`config.mk`:
```
export PLATFORM = asap7
export DESIGN_NAME = ram_port_initiator
export DESIGN_NICKNAME = d
export VERILOG_FILES = /design/src/rtl/ram_port_initiator.sv
export SDC_FILE = /design/constraint.sdc
export NUM_CORES = 1
export LEC_CHECK = 0
export ABC_AREA = 1
export BUFFER_PORTS_ARGS = -buffer_cell BUFx2_ASAP7_75t_R
export CAP_MARGIN = 0
export CORE_MARGIN = 1
export CORE_UTILIZATION = 56
export CORNER = WC
export CTS_CLUSTER_DIAMETER = 10
export DETAILED_ROUTE_END_ITERATION = 16
export PLACE_DENSITY = 0.89
export SETUP_SLACK_MARGIN = 2.0
export SLEW_MARGIN = 10
export SYNTH_ARGS = -nofsm -noshare
export SYNTH_HDL_FRONTEND = slang
export SYNTH_SLANG_ARGS = --single-unit
```
`constraint.sdc`:
```
# times in ps, capacitances in fF
create_clock -name clk -period 382 [get_ports clk]
set_input_delay 57.3 -clock clk [delete_from_list [all_inputs] [get_ports clk]]
set_output_delay 57.3 -clock clk [all_outputs]
set_load 0.5 [all_outputs]
```
`src/rtl/ram_port_initiator.sv`:
```
// Valid/ready front end for one synchronous RAM port: issues requests, captures the
// registered read word one cycle later and returns in-order responses via a small buffer.
module ram_port_initiator #(
    parameter int unsigned DATA_WIDTH = 8,
    parameter int unsigned ADDR_WIDTH = 4,
    parameter int unsigned RSP_DEPTH  = 4
) (
    input  logic                  clk,
    input  logic                  rst_n,
    input  logic                  req_valid,
    output logic                  req_ready,
    input  logic                  req_we,
    input  logic [ADDR_WIDTH-1:0] req_addr,
    input  logic [DATA_WIDTH-1:0] req_wdata,
    output logic                  rsp_valid,
    input  logic                  rsp_ready,
    output logic                  rsp_we,
    output logic [DATA_WIDTH-1:0] rsp_rdata,
    output logic [ADDR_WIDTH-1:0] ram_addr,
    output logic [DATA_WIDTH-1:0] ram_data,
    output logic                  ram_we,
    input  logic [DATA_WIDTH-1:0] ram_q
);
    localparam int unsigned PTR_W = (RSP_DEPTH > 1) ? $clog2(RSP_DEPTH) : 1;
    localparam int unsigned CNT_W = $clog2(RSP_DEPTH + 1);
    localparam logic [PTR_W-1:0] LAST_PTR  = PTR_W'(RSP_DEPTH - 1);
    localparam logic [CNT_W:0]   DEPTH_OCC = (CNT_W + 1)'(RSP_DEPTH);

    logic                  inflight_q, inflight_d;
    logic                  tag_q, tag_d;
    logic [CNT_W-1:0]      count_q, count_d;
    logic [PTR_W-1:0]      wr_ptr_q, wr_ptr_d;
    logic [PTR_W-1:0]      rd_ptr_q, rd_ptr_d;
    logic [RSP_DEPTH-1:0]  buf_we_q;
    logic [DATA_WIDTH-1:0] buf_data_q [RSP_DEPTH];
    logic                  fire;
    logic                  push;
    logic                  pop;

    // Credit rule: every issued request already owns a buffer slot, so ram_q is never dropped.
    assign req_ready = ({1'b0, count_q} + {{CNT_W{1'b0}}, inflight_q}) < DEPTH_OCC;
    assign fire      = req_valid & req_ready;

    assign ram_addr  = req_addr;
    assign ram_data  = req_wdata;
    assign ram_we    = req_we & fire;

    assign push      = inflight_q;
    assign rsp_valid = (count_q != '0);
    assign pop       = rsp_valid & rsp_ready;
    assign rsp_we    = buf_we_q[rd_ptr_q];
    assign rsp_rdata = buf_data_q[rd_ptr_q];

    always_comb begin
        inflight_d = fire;
        tag_d      = req_we;
        wr_ptr_d   = wr_ptr_q;
        rd_ptr_d   = rd_ptr_q;
        count_d    = count_q;
        if (push) begin
            wr_ptr_d = (wr_ptr_q == LAST_PTR) ? '0 : wr_ptr_q + PTR_W'(1);
        end
        if (pop) begin
            rd_ptr_d = (rd_ptr_q == LAST_PTR) ? '0 : rd_ptr_q + PTR_W'(1);
        end
        case ({push, pop})
            2'b10:   count_d = count_q + CNT_W'(1);
            2'b01:   count_d = count_q - CNT_W'(1);
            default: count_d = count_q;
        endcase
    end

    always_ff @(posedge clk or negedge rst_n) begin
        if (!rst_n) begin
            inflight_q <= 1'b0;
            tag_q      <= 1'b0;
            count_q    <= '0;
            wr_ptr_q   <= '0;
            rd_ptr_q   <= '0;
        end else begin
            inflight_q <= inflight_d;
            tag_q      <= tag_d;
            count_q    <= count_d;
            wr_ptr_q   <= wr_ptr_d;
            rd_ptr_q   <= rd_ptr_d;
        end
    end

    always_ff @(posedge clk or negedge rst_n) begin
        if (!rst_n) begin
            buf_we_q <= '0;
            for (int unsigned i = 0; i < RSP_DEPTH; i++) begin
                buf_data_q[i] <= '0;
            end
        end else if (push) begin
            buf_we_q[wr_ptr_q]   <= tag_q;
            buf_data_q[wr_ptr_q] <= ram_q;
        end
    end
endmodule
```
==> results.md, run 1 <==
* Crit Path Max Fanout at 14
* Hold Slack at 1.74 ps
* WL M4 at between 70 and 80 um
* Die Y at 9.83 um
* Share of cells above drive strength 1 at between 30% and 40%
* Antenna Diode Count at 0
* P_leak at around 0.35 uW
* Synth Cell Area at 34.3 um^2
* Hold Vio Cnt, Final at 0
* M2 wire length at 204 um
* Seq/Total Area, Yosys at 49.7%
* TritonCTS clock tree: built
* Most area-hungry cell type in the Yosys netlist: DFFASRHQNx1
* Status: complete, but fails checks
* Avg WL per Cell at 1.61 um
* Total power at 593 uW
* Final Setup Violations at 11
* Drt pass-1 iters at 4
* Crit-path slowest cell: DFFASRHQNx1
* CP arrival at 376 ps
* Clock Skews at 10.7 ps
* Port-buffer cells at 24
* Worst-skew pair later-pin latency at 84 ps
* RSZ-0062 raised after global routing: true
* Setup TNS at -457 ps
* Pwr dens at 14400 mW/mm^2
* Post-synth top area share at 49.7%
* Largest net degree at the start of global routing at 24
* CTS sink cnt at 45
* Avg Inst Size Synth at 0.151 um^2
* Filler Cell Count at 294
* Final worst-path cycle share at 113%
* Most frequent CP cell: AO21x1
* M3 wire len at slightly above 300 um
* Peak VDD IR at 3190 uV
* FF/Latch Area at 17.1 um^2
* Multi-input gate area at 14.4 um^2
* Fin cells at approximately 370
* Grt total ovfl at 0
* Initial Utilization at 58.4%
* Final wirelength at roughly 600 um
* Worst path bufs/invs at 2
* DP Cell Count at around 340
* Cells after Synth at 227
* Die area at slightly below 100 um^2
* Clock root buffer master: BUFx2
* Clock buffer depth at 2
* Cts bufs inserted at 5
* Worst setup EP type: primary output
* Vias per inst at around 6.2
* Fmax at ~2.3 GHz
* Antenna viol nets, final at 0
* Final Max Tran Viols at 0
* Clock transition at the registers of the reported paths at 74 ps
* DP Area at 37.7 um^2
* Vias in the first global route at 2155
* Setup crit start kind: register
* Gpl congestion at 0.514
* First-pass GRT wire length at 963 um
* H-tree depth at 2
* Crit-path leading delay family: flip-flops
* Violated checks: negative setup slack
* Final Net Count at about 340
* Synth cell types at 27
* Synth warn at 1
* Worst path required time at 325 ps
* PnR worst setup slack at -51.5 ps
* Worst min path class: input port to asynchronous set/reset pin
* GRT Total Usage at under 10%
* Critical path type: register to primary output
* Row cnt at 28
* Final Instance Area at 41.0 um^2
* CP max stage delay at between 100 and 150 ps
* I/O pins at roughly 50
* Relative slew margins at 52.8%
* DP Wirelength at slightly below 400 um
* DR DRC count at 0
* Critical path, cell by cell: BUFx6f, AO21x1, AO21x1, NAND2x1, BUFx2
* Max-Cap Viols at 0
* Synth area leaders: DFFASRHQNx1 (50%), AO21x1 (15%), NOR2x1 (8.9%)
* Iter 0 DRT Violations at 35
* Flops & latches, synth at 45
* Horiz. Die Dim at 9.83 um
* DR vias at around 2300
* Slew at the pin closest to its max-slew limit at ~150 ps
* Post-layout min period at 433 ps
* Core area at 58.8 um^2
* Area delta synth->final at 19.5%
[cells in the final DEF (no fill, tap or decap), types with 3 or more instances in the layout]
master       instances
TIEHIx1             45
DFFASRHQNx1         45
AO21x2               3
INVx3                3
BUFx3                7
BUFx6f               3
NAND2x2              3
INVx1                3
INVx2                3
AND3x1               3
NOR2x1              35
XOR2x2               5
NAND2x1             20
OA21x2              10
AO21x1              60
BUFx2               52
[cells by family after synthesis]
group	share of synthesized area (%)
buffers and inverters	8.79
AND/OR/NAND/NOR	19.2
flip-flops	49.7
AO/OA/AOI/OAI	19.8
XOR/XNOR	2.34
other	0.127
[stage by stage]
stage          utilization [%]  setup slack (ps)
4_1_cts                   68.8             -53.5
2_1_floorplan                -              42.8
6_report                  69.8             -51.5
3_5_place_dp              64.2              31.1
3_3_place_gp              64.2              38.2
5_1_grt                   69.8             -65.9
[sequential cells by signal (all words and copies together), names as in the netlist]
name	cells
rd_ptr_q	2
wr_ptr_q	2
buf_data_q	32
inflight_q	1
buf_we_q	4
tag_q	1
count_q	3
[worst paths after layout]
path / startpoint / to / slack [ps] / cells past startpoint
hold reg to reg: tag_q$_DFF_PN0_ / buf_we_q[0]$_DFFE_PN0P_ / 99 / 2
hold / removal: rst_n / buf_we_q[2]$_DFFE_PN0P_ / 2 / 2
max in group asynchronous: rst_n / buf_data_q[8]$_DFFE_PN0P_ / 237 / 3
min in group clk: rsp_ready / count_q[2]$_DFFE_PN0P_ / 9 / 3
setup reg to reg: inflight_q$_DFF_PN0_ / buf_data_q[26]$_DFFE_PN0P_ / 7 / 5
setup / recovery: rd_ptr_q[0]$_DFFE_PN0P_ / rsp_rdata[5] / -51 / 5
[per-layer routing]
metal,up-vias,track usage [%],part of all wire [%]
M5,4,1.82,2.7
M6,0,0.0668,0
M3,175,16.4,51
M7,-,0,0
M1,867,-,-
M2,1251,16.3,34
M4,32,2.33,12
[cell usage after synthesis, drive strengths merged]
cell type and n:
AOI21 1, XOR2 5, AO21 63, NOR2 36, OR5 1, BUF 23, DFFASRHQN 45, OAI21 1
NOR3 1, INV 9, AND2 3, AND3 3, OR4 1, NAND3 2, OA21 10, NAND2 22
TIEHI 1
[layout make-up]
class                      count  area share, %
clock buffer                   5          0.888
clock inverter                 3          0.639
inverter                       9           1.39
multi-input combinational    150           35.0
sequential                    45           41.6
tap                           56           3.98
tie                           45           4.80
timing repair buffer          60           11.8
[where the power goes]
| part | total (uW) | leakage (uW) | switching, uW | internal [uW] |
|---|---|---|---|---|
| logic | 321 | 0.237 | 141 | 179 |
| registers | 221 | 0.106 | 40.1 | 180 |
| clock network | 51.4 | 0.00896 | 37.2 | 14.2 |
[timing repair]
action / 4_1_cts / 5_1_grt
endpoints found under the setup margin: 12 / 25
hold buffers: 12 / 0
cloned: 0 / 1
pin swaps: 4 / 7
endpoints found under the hold margin: 49 / 0
setup buffers: 13 / 4
gates resized for setup: 8 / 5
Power figures use the tool's default switching activity.
==> run 2, diff against run 1 <==
CORE_ASPECT_RATIO = 0.8   (was unset)
==> run 2 against run 1 <==
  * The run still ends with negative setup slack unresolved
  * Global-route usage rose by 0.59 points
  * Clock skew fell by 1.9 ps
  * Wire length rose by 5.1%
  * Cell area rose by 1.6%
  * Die area rose by 0.20%
  * Setup slack got worse by 6.0 ps
  * Register-to-register slack barely moved
  * First-iteration DRC count rose by 69%
  * Power rose by 4.4%
  * Largest power group unchanged
==> results.md, run 2 (synthesis results as in run 1) <==
* Status: complete, but fails checks
* Violated checks: negative setup slack
* Gpl congestion at 0.530 (+3.1%)
* TritonCTS clock tree: built
* Setup crit start kind: register
* Hold Vio Cnt, Final at 0 (unchanged)
* Antenna Diode Count at 0 (unchanged)
* Port-buffer cells at 24 (unchanged)
* Gate power share at 55.5% (+1.4 points)
* Worst setup EP type: primary output
* Clock root buffer master: BUFx2
* Iter 0 DRT Violations at 59 (+69%)
* Vias in the first global route at 2184 (+1.3%)
* Sequential fraction of design power at 35.5% (-1.7 points)
* Vias per inst at 6.28 (+0.57%)
* Clk pwr share at 9.0% (+0.3 points)
* GRT Total Usage at 8.18% (+0.59 points)
* M4 Use GR at 2.18% (-0.15 points)
* Clock transition at the registers of the reported paths at 66 ps (-8 ps)
* Final wirelength at 633 um (+5.1%)
* First-pass GRT wire length at 1010 um (+4.5%)
* Peak VDD IR at 4360 uV (+37%)
* I/O pins at 49 (unchanged)
* Area delta synth->final at 21.5%
* DR DRC count at 0 (unchanged)
* Worst path required time at 325 ps (about the same)
* H-tree depth at 2 (unchanged)
* Worst-skew pair later-pin latency at 83 ps (about the same)
* Antenna viol nets, final at 0 (unchanged)
* Share of cells above drive strength 1 at 33.7% (+2.2 points)
* Cts bufs inserted at 5 (unchanged)
* Worst min path class: input port to register
* Relative slew margins at 42.3% (-11 points)
* Biggest register: buf_data_q
* Final Net Count at 350 (+2.6%)
* CP arrival at 382 ps (+6 ps)
* Post-layout min period at 439 ps (+5.97 ps)
* Die Y at 9.00 um (-8.4%)
* Slew at the pin closest to its max-slew limit at 185 ps (+33.6 ps)
* Clock buffer depth at 2 (unchanged)
* Switching portion of total power at 35.8% (-1.0 points)
* Final Max Tran Viols at 0 (unchanged)
* RSZ-0062 raised after global routing: true
* Drt pass-1 iters at 2 (-2)
* M2 track demand over resource at 20.2% (+3.8 points)
* Internal Power at 397 uW (+6.2%)
* NetSw at 222 uW (+1.5%)
* Total power at 619 uW (+4.4%)
* Largest net degree at the start of global routing at 28 (+17%)
* Final Instance Area at 41.7 um^2 (+1.6%)
* Crit Path Max Fanout at 7 (-7)
* DP Wirelength at 398 um (+2.6%)
* PnR worst setup slack at -57.4 ps (-5.97 ps)
* Grt M3 use at 15.5% (-0.88 points)
* Critical path type: register to primary output
* Commonest non-fill, non-tap cell in the layout: AO21x1
* Final Util at 71.1% (+1.3 points)
* Row cnt at 25 (-11%)
* Initial Utilization at 58.5% (+0.10 points)
* GRT Max-Usage Layer: M2
* Pwr dens at 14800 mW/mm^2 (+2.8%)
* Regs by FF count: buf_data_q: 32 flops, buf_we_q: 4 flops, count_q: 3 flops
* Final Setup Violations at 10 (-1)
* DP Area at 37.7 um^2 (-0.19%)
* Max-Cap Viols at 0 (unchanged)
* Avg WL per Cell at 1.68 um (+4.3%)
* Horiz. Die Dim at 10.8 um (+9.4%)
* Final worst-path cycle share at 115% (+1.6 points)
* CTS sink cnt at 45 (unchanged)
* Grt total ovfl at 0 (unchanged)
* P_leak at 0.368 uW (+4.7%)
* Die area at 96.8 um^2 (+0.20%)
* Core area at 58.7 um^2 (-0.17%)
* DR vias at 2361 (+1.4%)
* Most frequent cells in the layout: AO21x1 (60), BUFx2 (48), DFFASRHQNx1 (45), TIEHIx1 (45), NOR2x1 (34)
* Fmax at 2.28 GHz (-1.4%)
* Worst slack, placed at 31.2 ps (+0.0429 ps)
* Max FFs per register at 32 (unchanged)
* Clock Skews at 8.81 ps (-1.94 ps)
## run 2: cell types whose count changed in the layout (fill, tap and decap cells not counted), sizes merged
cell | before | now
BUF | 65 | 75
NAND2 | 23 | 22
## run 2: path summary, 6_finish.rpt
| check | endpoint | slack [ps] | startpoint | cells past startpoint |
|---|---|---|---|---|
| max | rsp_we | -57 | rd_ptr_q[0]$_DFFE_PN0P_ | 6 |
| min | count_q[2]$_DFFE_PN0P_ | 14 | rsp_ready | 3 |
| max reg2reg | count_q[0]$_DFFE_PN0P_ | 6 | count_q[1]$_DFFE_PN0P_ | 7 |
| min reg2reg | buf_data_q[1]$_DFFE_PN0P_ | 102 | buf_data_q[1]$_DFFE_PN0P_ | 2 |
| max in group asynchronous | buf_data_q[15]$_DFFE_PN0P_ | 236 | rst_n | 3 |
| min in group asynchronous | buf_data_q[18]$_DFFE_PN0P_ | 18 | rst_n | 2 |
## run 2: metal layers
layer / wire length [um] / part of all wire (%)
M7: 0 / 0
M5: 20 / 3.2
M2: 221 / 35
M3: 300 / 47
M4: 90 / 14
M6: 0 / 0
## run 2: through the flow
| stage | setup TNS, ps | instances | hold slack, ps |
|---|---|---|---|
| 3_3_place_gp | 0 | 329 | 66.9 |
| 3_5_place_dp | 0 | 329 | 66.7 |
| 4_1_cts | -469 | 367 | 0.0112 |
| 5_1_grt | -629 | 376 | 9.35 |
| 6_report | -472 | 376 | 13.9 |
| 2_1_floorplan | 0 | 271 | 29.1 |
## run 2: cell type report
class	count	area, um^2
Sequential cell	45	17.1
Fill cell	287	17.0
Multi-Input combinational cell	149	14.3
Timing Repair Buffer	69	5.61
Tie cell	45	1.97
Tap cell	50	1.46
Clock buffer	6	0.569
Inverter	9	0.569
Clock inverter	2	0.146
Timing Repair inverter	1	0.0583
## run 2: repair_timing
item	CTS	global route
gates resized for setup	17	4
gates cloned	2	0
setup endpoints to repair	12	14
hold endpoints to repair	39	15
pin swaps	11	6
setup buffers	20	5
hold buffers	8	4
## run 2: power groups by stage
| stage | logic, uW | registers (uW) | clock network (uW) |
|---|---|---|---|
| after detailed placement | 284 | 227 | 0 |
| after global routing | 359 | 222 | 59.4 |
| after global placement | 279 | 226 | 0 |
| after CTS | 333 | 219 | 56.8 |
| after floorplan | 245 | 220 | 0 |
| final | 344 | 220 | 55.9 |
## run 2: worst max-delay path: stages (launching register included)
cell and delay [ps]:
DFFASRHQNx1 107, BUFx3 43, BUFx6f 32, AO21x1 31
AO21x1 36, NAND2x1 20, BUFx3 28
